### config.mk
export PLATFORM = ihp-sg13g2
export DESIGN_NAME = sync_fifo
export DESIGN_NICKNAME = d
export VERILOG_FILES = /design/src/rtl/sync_fifo_pkg.sv /design/src/rtl/sync_fifo_mem.sv /design/src/rtl/sync_fifo.sv
export SDC_FILE = /design/constraint.sdc
export NUM_CORES = 1
export LEC_CHECK = 0
export BUFFER_PORTS_ARGS = -buffer_cell sg13g2_buf_2
export CORE_MARGIN = 25
export CORE_UTILIZATION = 66
export CTS_CLUSTER_DIAMETER = 30
export DETAILED_ROUTE_END_ITERATION = 8
export HOLD_SLACK_MARGIN = 0.05
export PLACE_DENSITY = 0.85
export SYNTH_ARGS = -nofsm -noshare
export SYNTH_HDL_FRONTEND = slang
export SYNTH_SLANG_ARGS = --single-unit
### constraint.sdc
create_clock -name clk -period 3.7 [get_ports clk]
set_clock_uncertainty 0.2 [all_clocks]
set_input_delay 0.555 -clock clk [delete_from_list [all_inputs] [get_ports clk]]
set_output_delay 0.555 -clock clk [all_outputs]
set_load 0.1 [all_outputs]
### src/rtl/sync_fifo_pkg.sv
// sync_fifo_pkg: shared default sizing for the synchronous FIFO and its storage.
// Revision: 1.0
`default_nettype none

package sync_fifo_pkg;
    localparam int c_WIDTH = 8;
    localparam int c_DEPTH = 16;
    localparam int c_ADDR  = 4;
endpackage

`default_nettype wire

### src/rtl/sync_fifo_mem.sv
// sync_fifo_mem: DEPTH x WIDTH RAM, one synchronous write port, one registered read port.
// Revision: 1.0
`default_nettype none

module sync_fifo_mem
    import sync_fifo_pkg::*;
#(
    parameter int WIDTH = c_WIDTH,
    parameter int DEPTH = c_DEPTH,
    parameter int ADDR  = c_ADDR
) (
    input  logic             clk,
    input  logic             rst,
    input  logic             i_we,
    input  logic [ADDR-1:0]  i_waddr,
    input  logic [WIDTH-1:0] i_wdata,
    input  logic             i_re,
    input  logic [ADDR-1:0]  i_raddr,
    output logic [WIDTH-1:0] o_rdata
);

    logic [WIDTH-1:0] r_mem [DEPTH];
    logic [WIDTH-1:0] r_rdata;

    always_ff @(posedge clk) begin
        if (i_we) begin
            r_mem[i_waddr] <= i_wdata;
        end
    end

    // A read of the slot being rewritten in the same cycle returns the old word.
    always_ff @(posedge clk or negedge rst) begin
        if (!rst) begin
            r_rdata <= '0;
        end else if (i_re) begin
            r_rdata <= r_mem[i_raddr];
        end
    end

    assign o_rdata = r_rdata;

endmodule

`default_nettype wire

### src/rtl/sync_fifo.sv
// sync_fifo: single-clock FIFO with wrap-bit pointers, full/empty flags, registered read data.
// Revision: 1.0
`default_nettype none

module sync_fifo
    import sync_fifo_pkg::*;
#(
    parameter int WIDTH = c_WIDTH,
    parameter int DEPTH = c_DEPTH,
    parameter int ADDR  = c_ADDR
) (
    input  logic             clk,
    input  logic             rst,
    input  logic             wr,
    input  logic             rd,
    input  logic [WIDTH-1:0] din,
    output logic             full,
    output logic             empty,
    output logic [WIDTH-1:0] dout
);

    logic [ADDR:0] r_wptr;
    logic [ADDR:0] r_rptr;
    logic          w_full;
    logic          w_empty;
    logic          w_wr_en;
    logic          w_rd_en;

    assign w_empty = (r_wptr == r_rptr);
    assign w_full  = (r_wptr[ADDR-1:0] == r_rptr[ADDR-1:0]) && (r_wptr[ADDR] != r_rptr[ADDR]);

    // A concurrent read frees a slot, so a write is still taken when full.
    assign w_wr_en = wr && (!w_full || rd);
    assign w_rd_en = rd && !w_empty;

    always_ff @(posedge clk or negedge rst) begin
        if (!rst) begin
            r_wptr <= '0;
            r_rptr <= '0;
        end else begin
            if (w_wr_en) begin
                r_wptr <= r_wptr + {{ADDR{1'b0}}, 1'b1};
            end
            if (w_rd_en) begin
                r_rptr <= r_rptr + {{ADDR{1'b0}}, 1'b1};
            end
        end
    end

    sync_fifo_mem #(
        .WIDTH (WIDTH),
        .DEPTH (DEPTH),
        .ADDR  (ADDR)
    ) u_mem (
        .clk     (clk),
        .rst     (rst),
        .i_we    (w_wr_en),
        .i_waddr (r_wptr[ADDR-1:0]),
        .i_wdata (din),
        .i_re    (w_rd_en),
        .i_raddr (r_rptr[ADDR-1:0]),
        .o_rdata (dout)
    );

    assign full  = w_full;
    assign empty = w_empty;

endmodule

`default_nettype wire

==> run metrics, run 1 <==
router iterations before antenna repair 4; setup TNS 0 ns; Max Fclk 454 MHz; Pins Over Slew Limit 0; Slew @ Worst Pin 0.875 ns; Final period util 59.5%; Worst Hold Class flip-flop to flip-flop; most common library cells after synthesis 152 x mux2_1, 146 x dfrbpq_1, 29 x buf_1; fin util 76.5%; largest net degree at the start of global routing 17; Worst-path clk slew ~0.040 ns; vias in the first global route 4674; CP endpoint kind output pin; TritonCTS buffer count 49; core area 0.0188 sq mm; 1st-iter DRT viols 236; Total Power 6.53 mW; sequential area share after synthesis 56.2%; Int Pwr 4.88 mW; # H-tree levels 5; Total Wirelength 22000 microns; grt Metal3 use about an eighth; sw frac around 25%; CTS tree done; share of layout cells above drive strength 1 11.1%; P_sw 1.65 mW; global routing usage on Metal4 less than 1%; Nets between 600 and 700; failing checks fanout limit; Fin. Hold Viols 0; mean area per synthesized cell between 20 and 30 sq um; Worst-Skew Late Latency 0.43 ns; Clock power frac approximately 17%; # setup viols final 0; Cells after Synth 494; Yosys Warn Count 1; Max-Cap Viols 0; diodes inserted 0; # Taps 0; row count 36; Seq pwr share a little over half; Hold-fix buffers, CTS 0; most frequent cell after synthesis mux2_1; DR vias 4315; post-CTS setup buffer count 0; CP max FO 7; Metal2 Use GR 21.5%; post-DP HPWL 15700 microns; gr usage total 8.41%; Worst Setup Path Type flip-flop to output pin; CTS Sinks 146; die area 0.0357 sq mm; Inst Count DP 629; Crit path required time 2.94 ns; I/O Pins 22; final cell count without fillers around 690; Tmin final 2.20 ns; WL per Instance around 32 microns; grt peak-use layer Metal2; ys flop type dfrbpq_1; CTS root buf buf_4; GPL Wtd Cong 0.499; maximum VDD drop 5.62 mV; Power Density about 450 mW/mm^2; Worst slew margin 65.1%; most area-consuming cells after synthesis dfrbpq_1 56%, mux2_1 22%, mux4_1 7.2%; initial core utilization 67.6%; # resized after CTS 0; Layout area overhead 13.2%; Mapped Area about 0.013 sq mm; deepest clock path buffer count 3; first-pass GRT wire length ~34000 microns; setup repair after global routing missed its margin no; top-area cell type share of the netlist area 56.2%; Synth area leader dfrbpq_1; Die Wd 189 microns; Yosys cell types 27; synthesized flop and latch total 146; Vias/cell ~6.2; max-fanout violation count 1; DRT antenna net count 0; P_leak 386 nW; gr ovfl total 0; status finished with violations; Startpoint Class flip-flop; Port Buffers 21; hold slack approximately 0.1 ns; Comb pwr share 29.4%; crit path DAT 1.45 ns; initial antenna violation count 0; Die Y-Extent between 150 and 200 microns; DRC errors left 0
[layout make-up]
| cell class | instances | area [sq um] |
|---|---|---|
| clock buffer | 49 | 856 |
| clock inverter | 14 | 76.2 |
| fill | 673 | 4410 |
| inverter | 5 | 27.2 |
| multi-input combinational | 289 | 4880 |
| sequential | 146 | 7150 |
| tie | 128 | 929 |
| timing repair buffer | 61 | 481 |
[state kept, by name (all words and copies together) (netlist names)]
name	count
r_rptr	5
r_wptr	5
u_mem.o_rdata	8
u_mem.r_mem	128
[worst paths after layout]
check	start	endpoint	slack (ns)	depth (start not counted)
worst max register to register	r_wptr[2]	u_mem.r_mem[5][3]	1.52	6
worst max-delay path	r_wptr[2]	empty	1.50	4
min in group asynchronous	rst	r_rptr[1]	0.12	1
worst min-delay path	r_rptr[4]	r_rptr[4]	0.1	1
max in group asynchronous	rst	r_rptr[2]	2.82	2
worst min register to register	r_rptr[4]	r_rptr[4]	0.1	1
[power by group through the flow]
stage          sequential [mW]  combinational [mW]  clock [mW]
3_3_place_gp              3.49                1.84           0
4_1_cts                   3.51                1.92        1.11
5_1_grt                   3.56                2.06        1.19
6_report                  3.51                1.92        1.10
2_1_floorplan             3.53                1.51           0
3_5_place_dp              3.53                1.89           0
[layer usage]
metal / wire length (microns) / up-vias
Metal1: - / 2169
Metal2: 11700 / 2040
Metal3: 9550 / 106
Metal4: 776 / 0
Metal5: 0 / -
[per-stage QoR]
stage	instance area [sq um]	setup WS [ns]
floorplan	13600	1.71
global placement	13500	1.54
detailed placement	13500	1.55
CTS	14400	1.49
global route	14400	1.36
finish	14400	1.50
[cell families after synthesis]
logic type / count (synthesis) / synth area share [%]
other: 1 / 0.0570
buffers and inverters: 58 / 5.41
AO/OA/AOI/OAI: 25 / 1.89
multiplexers: 176 / 28.9
flip-flops: 146 / 56.2
XOR/XNOR: 15 / 1.71
AND/OR/NAND/NOR: 73 / 5.85
[cells in the final DEF, fill, tap and decap left out, types with 16 or more instances in the layout]
cell type	instances
mux2_1	152
dfrbpq_1	146
tiehi	128
buf_1	40
buf_4	33
nor2_1	28
mux4_1	24
buf_2	21
inv_1	19
buf_8	16
[critical path: stages (launching register included)]
cell	delay (ns)
dfrbpq_1	0.28
xnor2_1	0.15
nand4_1	0.25
nor2_1	0.10
buf_2	0.24
Power figures use the tool's default switching activity.
==> run 2: changes to the inputs <==
- ABC_AREA: unset -> 1
- CORE_UTILIZATION: 66 -> 62
- PLACE_DENSITY: 0.85 -> 0.79
- clock period: 3.7 -> 2.29 ns (I/O delays scaled with it)
==> run metrics, run 2 <==
status finished with violations; failing checks fanout limit; share of layout cells above drive strength 1 18.5% (+7.4 points); # H-tree levels 5 (unchanged); main combinational cell family by area after synthesis simple AND/OR/NAND/NOR gates; Max-Cap Viols 0 (unchanged); initial antenna violation count 0 (unchanged); DR vias 6404 (+48%); max reg flops 128 (unchanged); maximum VDD drop 17.6 mV (+210%); ys flop type dfrbpq_1; Yosys cell types 25 (-7.4%); setup ws final 0.374 ns (-1.12 ns); crit path DAT 1.96 ns (+0.51 ns); # setup viols final 0 (unchanged); Worst Hold Class flip-flop to flip-flop; crit-path cells buf_1, nand2_1, inv_1, buf_1, a21oi_1, nand3_1, nand3_1, and2_1, a21oi_1; Layout area overhead 14.7%; sequential area share after synthesis 49.3% (-6.9 points); most area-consuming cells after synthesis dfrbpq_1 49%, nand2_1 15%, nand2_2 9.8%; Slew @ Worst Pin 0.488 ns (-0.387 ns); CTS tree done; most frequent cell after synthesis nand2_1; synthesized flop and latch total 146 (unchanged); Startpoint Class flip-flop; CTS Sinks 146 (unchanged); Vias/cell 5.59 (-10%); row count 40 (+11%); Port Buffers 21 (unchanged); P_leak 507 nW (+31%); largest net degree at the start of global routing 17 (unchanged); router iterations before antenna repair 4 (unchanged); Worst slew margin 80.5% (+15 points); # Taps 0 (unchanged); post-DP HPWL 20700 microns (+32%); reg2reg path depth 9 (+3); Pins Over Slew Limit 0 (unchanged); Mapped Area 0.0145 sq mm (+14%); deepest clock path buffer count 3 (unchanged); xor/xnor share of the synthesized area 1.20% (-0.51 points); Compound-Gate Fraction of Synth Area 3.44% (+1.5 points); Power Density 704 mW/mm^2 (+55%); Total Wirelength 28500 microns (+30%); Cells after Synth 943 (+91%); gr ovfl total 0 (unchanged); commonest cells after routing, fill and taps aside 305 x nand2_1, 146 x dfrbpq_1, 131 x nand2_2; GPL Wtd Cong 0.476 (-4.6%); pre-CTS setup slack 0.399 ns (-1.15 ns); Nets 1145 (+65%); Die Wd 203 microns (+7.5%); Max Fclk roughly 520 MHz; Yosys Warn Count 1 (unchanged); WL per Instance 24.9 microns (-22%); 1st-iter DRT viols 470 (+99%); CP max FO 8 (+1); critical path's slowest cell dfrbpq_1; Worst Setup Path Type flip-flop to flip-flop; DRC errors left 0 (unchanged); Worst-path clk slew 0.03 ns (about the same); Crit path required time 2.33 ns (-0.61 ns); final-layout fill cell count 1054 (+57%); initial core utilization 63.1% (-4.5 points); mean area per synthesized cell 15.4 sq um (-40%); gr usage total 9.37% (+0.96 points); Worst-Skew Late Latency 0.37 ns (-0.06 ns); Most flops, register u_mem.r_mem; CTS root buf buf_8; vias in the first global route 6499 (+39%); diodes inserted 0 (unchanged); commonest non-fill, non-tap cell in the layout nand2_1; max incr delay on CP 0.29 ns (about the same); TritonCTS buffer count 49 (unchanged); setup repair after global routing missed its margin no; setup TNS 0 ns (unchanged); Simple-Gate Fraction of Synth Area 37.1% (+31 points); multiplexer share of the synthesized area 0% (-29 points); Final period util 83.7%; worst hold path stage count 2 (+1); first-pass GRT wire length 44300 microns (+30%); top-area cell type share of the netlist area 49.3% (-6.9 points); max-fanout violation count 1 (unchanged); most common library cells after synthesis 305 x nand2_1, 146 x dfrbpq_1, 131 x nand2_2; die area 0.0412 sq mm (+16%); CP endpoint kind flip-flop; Synth area leader dfrbpq_1; core area 0.0230 sq mm (+22%); DRT antenna net count 0 (unchanged); I/O Pins 22 (unchanged); Tmin final about 1.9 ns; Die Y-Extent 203 microns (+7.5%); Fin. Hold Viols 0 (unchanged)
run 2: cell types whose count changed after synthesis, sizes merged, moves of 6 or more:
| cell | before | now |
|---|---|---|
| buf | 53 | 81 |
| nand3 | 3 | 76 |
| nand2 | 5 | 436 |
| nor4 | 6 | 0 |
| nor2b | 1 | 19 |
| a21oi | 9 | 43 |
| nand4 | 5 | 16 |
| nand2b | 12 | 50 |
| mux4 | 24 | 0 |
| or4 | 6 | 0 |
| nor2 | 28 | 17 |
| inv | 5 | 25 |
| mux2 | 152 | 0 |
run 2: per-stage QoR:
| stage | total power [mW] | util, % | instances | instance area, sq um | hold WS, ns |
|---|---|---|---|---|---|
| 2_1_floorplan | 7.96 | - | 1070 | 15400 | 0.0682 |
| 3_3_place_gp | 8.57 | 64.8 | 1072 | 14900 | 0.0791 |
| 3_5_place_dp | 8.66 | 64.8 | 1072 | 14900 | 0.0816 |
| 4_1_cts | 11.7 | 72.4 | 1145 | 16700 | 0.0905 |
| 5_1_grt | 12.3 | 72.4 | 1145 | 16700 | 0.103 |
| 6_report | 11.7 | 72.4 | 1145 | 16700 | 0.0896 |
run 2: what timing repair did:
action,in CTS,in global routing
endpoints found under the hold margin,25,0
hold buffers,10,0
setup buffers,0,0
gates resized for setup,0,0
run 2: path summary, 6_finish.rpt:
path,startpoint,to,slack (ns)
setup / recovery,r_rptr[1],u_mem.o_rdata[6],0.37
hold / removal,u_mem.r_mem[13][5],u_mem.r_mem[13][5],0.09
setup reg to reg,r_rptr[1],u_mem.o_rdata[6],0.37
hold reg to reg,u_mem.r_mem[13][5],u_mem.r_mem[13][5],0.09
max in group asynchronous,rst,r_wptr[0],1.25
min in group asynchronous,rst,r_rptr[4],0.32
run 2: per-layer routing:
metal   up-vias  GRT usage, %  share of wire [%]  routed length [microns]
Metal5        -             0                  0                        0
Metal1     3322             -                  -                        -
Metal3      183          15.1                 45                    13000
Metal4        0         0.180                4.4                     1260
Metal2     2899          23.1                 50                    14300
run 2: kinds of logic after synthesis:
family / count (synthesis)
DFF: 146
buffers and inverters: 106
AOI/OAI and AO/OA: 54
other: 1
and+or+nand+nor: 624
xor gates and xnor gates: 12
run 2: worst max-delay path: cells and delay by family, from the launching register on:
kind,cells,cell delay [ns]
buffers and inverters,3,0.61
AND/OR/NAND/NOR,4,0.50
flip-flops,1,0.29
AO/OA/AOI/OAI,2,0.19
run 2: final cells by class:
| type | instances | area (sq um) | share of cell area, % |
|---|---|---|---|
| repair buffers | 93 | 806 | 4.84 |
| inverters | 25 | 138 | 0.828 |
| clock buffers | 49 | 1500 | 9.03 |
| clock inverters | 14 | 76.2 | 0.457 |
| tie cells | 128 | 929 | 5.58 |
| multi-input cells | 690 | 6050 | 36.3 |
| flip-flops and latches | 146 | 7150 | 42.9 |
run 2: power breakdown:
group | switching, mW | internal [mW] | total [mW]
registers | 0.442 | 5.08 | 5.52
clock network | 0.924 | 2.09 | 3.01
logic | 2.02 | 1.18 | 3.20
total | 3.38 | 8.34 | 11.7
==> run 3: changes to the inputs <==
- CORE_UTILIZATION: 62 -> 56
- PLACE_DENSITY: 0.79 -> 0.75
- clock period: 2.29 -> 1.7 ns (I/O delays scaled with it)
==> run metrics, run 3 (synthesized netlist as in run 2, its figures left out) <==
Comb pwr share 28.8% (+1.6 points); DRT antenna net count 0 (unchanged); Port Buffers 21 (unchanged); status finished with violations; Int Pwr 11.5 mW (+37%); initial antenna violation count 0 (unchanged); core area 0.0255 sq mm (+11%); setup repair after global routing missed its margin yes; Crit path required time 1.74 ns (-0.59 ns); Max-Cap Viols 0 (unchanged); Power Density 936 mW/mm^2 (+33%); hold path startpoint u_mem.r_mem[13][2]; first-pass GRT wire length 44800 microns (+1.3%); failing checks fanout limit; Total Wirelength 30000 microns (+5.0%); Post-DP Area 0.0151 sq mm (+1.1%); Slew @ Worst Pin 0.388 ns (-0.100 ns); Layout area overhead 18.6%; # setup viols final 0 (unchanged); router iterations before antenna repair 5 (+1); gr usage total 8.78% (-0.59 points); # Taps 0 (unchanged); vias in the first global route 6540 (+0.63%); share of layout cells above drive strength 1 21.9% (+3.4 points); post-DP HPWL 21500 microns (+3.8%); Die Wd 211 microns (+3.9%); Die Y-Extent 211 microns (+3.9%); sw frac 28.8% (-0.067 points); crit path DAT 1.68 ns (-0.28 ns); commonest cells after routing, fill and taps aside 305 x nand2_1, 144 x dfrbpq_1, 131 x nand2_2; WL per Instance 25.4 microns (+1.9%); CP max FO 8 (unchanged); max reg flops 128 (unchanged); worst flop-to-flop path startpoint r_rptr[0]; Final period util 96.0% (+12 points); deepest clock path buffer count 3 (unchanged); die area 0.0445 sq mm (+8.0%); I/O Pins 22 (unchanged); max incr delay on CP 0.20 ns (-0.09 ns); P_leak 639 nW (+26%); CP endpoint kind flip-flop; Pins Over Slew Limit 0 (unchanged); GPL Wtd Cong 0.505 (+6.2%); Vias/cell 5.62 (+0.49%); Worst-Skew Late Latency 0.37 ns (about the same); gr ovfl total 0 (unchanged); Startpoint Class flip-flop; final-layout fill cell count 1197 (+14%); hold slack 0.0909 ns (+0.00131 ns); Total Power 16.1 mW (+37%); Tmin final 1.63 ns (-0.284 ns); commonest non-fill, non-tap cell in the layout nand2_1; post-route cell area 0.0172 sq mm (+3.3%); maximum VDD drop 18.3 mV (+4.0%); crit-path cells buf_2, nand2_1, inv_2, buf_1, nand2_1, nand3_1, nand3_1, and2_1, a21oi_1; Worst slew margin 84.5% (+4.0 points); Worst Setup Path Type flip-flop to flip-flop; Most flops, register u_mem.r_mem; DRC errors left 0 (unchanged); reg2reg setup slack 0.07 ns (-0.31 ns); max-fanout violation count 1 (unchanged); 1st-iter DRT viols 372 (-21%); CTS tree done; Inst Count DP 1084 (+1.1%); diodes inserted 0 (unchanged); worst hold path stage count 2 (unchanged); reg2reg path depth 9 (unchanged); initial core utilization 57.0% (-6.1 points); Seq pwr share 46.1% (-1.0 points); largest net degree at the start of global routing 17 (unchanged); P_sw 4.64 mW (+37%); critical path's slowest cell dfrbpq_1; final cell count without fillers 1180 (+3.1%); Fin. Hold Viols 0 (unchanged); Hold Path End u_mem.r_mem[13][2]; reg2reg end u_mem.o_rdata[7]; Worst Hold Class flip-flop to flip-flop; Max Fclk 613 MHz (+17%); CTS root buf buf_8; row count 42 (+5.0%); Nets 1180 (+3.1%); DR vias 6632 (+3.6%); Clock power frac 25.2% (-0.5 points); # H-tree levels 5 (unchanged); Worst-path clk slew 0.03 ns (about the same); TritonCTS buffer count 49 (unchanged); CTS Sinks 146 (unchanged)
run 3: per-stage QoR:
stage / setup TNS (ns) / utilization (%) / setup WS, ns
5_1_grt: -0.111 / 67.6 / -0.0279
6_report: 0 / 67.6 / 0.0675
3_5_place_dp: -0.938 / 59.3 / -0.0483
3_3_place_gp: -0.0595 / 59.3 / -0.0287
4_1_cts: -0.267 / 66.5 / -0.0500
2_1_floorplan: 0 / - / 0.317
run 3: worst max path at each step:
stage / slack, ns / to / cells after the start / start
after floorplan: 0.32 / full / 4 / r_wptr[1]
after global placement: -0.03 / u_mem.o_rdata[2] / 10 / r_rptr[0]
after detailed placement: -0.05 / u_mem.r_mem[10][3] / 10 / r_wptr[3]
after CTS: -0.05 / u_mem.r_mem[11][4] / 9 / r_wptr[3]
after global routing: -0.03 / u_mem.r_mem[5][5] / 7 / r_wptr[0]
final: 0.07 / u_mem.o_rdata[7] / 9 / r_rptr[0]
run 3: final cells by class:
cell class | instances | area (sq um) | area share, %
Clock buffer | 49 | 1500 | 8.74
Clock inverter | 14 | 76.2 | 0.443
Inverter | 25 | 142 | 0.822
Multi-Input combinational cell | 690 | 6090 | 35.4
Sequential cell | 146 | 7160 | 41.6
Tie cell | 128 | 929 | 5.40
Timing Repair Buffer | 128 | 1320 | 7.66
run 3: what timing repair did:
action | in CTS | in global routing
pin swaps | 0 | 3
resized for setup | 1 | 17
setup endpoints to repair | 54 | 129
hold buffers | 9 | 0
endpoints found under the hold margin | 35 | 0
setup buffers | 7 | 17
run 3: power groups by stage:
stage | Combinational, mW | Sequential, mW | Clock [mW]
3_3_place_gp | 4.28 | 7.43 | 0
6_report | 4.63 | 7.42 | 4.05
3_5_place_dp | 4.35 | 7.44 | 0
5_1_grt | 5.05 | 7.52 | 4.24
4_1_cts | 4.43 | 7.41 | 4.07
2_1_floorplan | 3.18 | 7.55 | 0
run 3: layer usage:
layer,vias to the layer above,wire [microns],GRT usage [%]
Metal5,-,63,0
Metal4,5,1940,0.166
Metal3,242,13300,14.2
Metal2,2993,14600,21.5
Metal1,3392,-,-
run 3: critical path, delay by kind of cell (launching register included):
family / cells / cell delay, ns
AOI/OAI and AO/OA: 1 / 0.06
buffers and inverters: 3 / 0.47
DFF: 1 / 0.20
and+or+nand+nor: 5 / 0.58
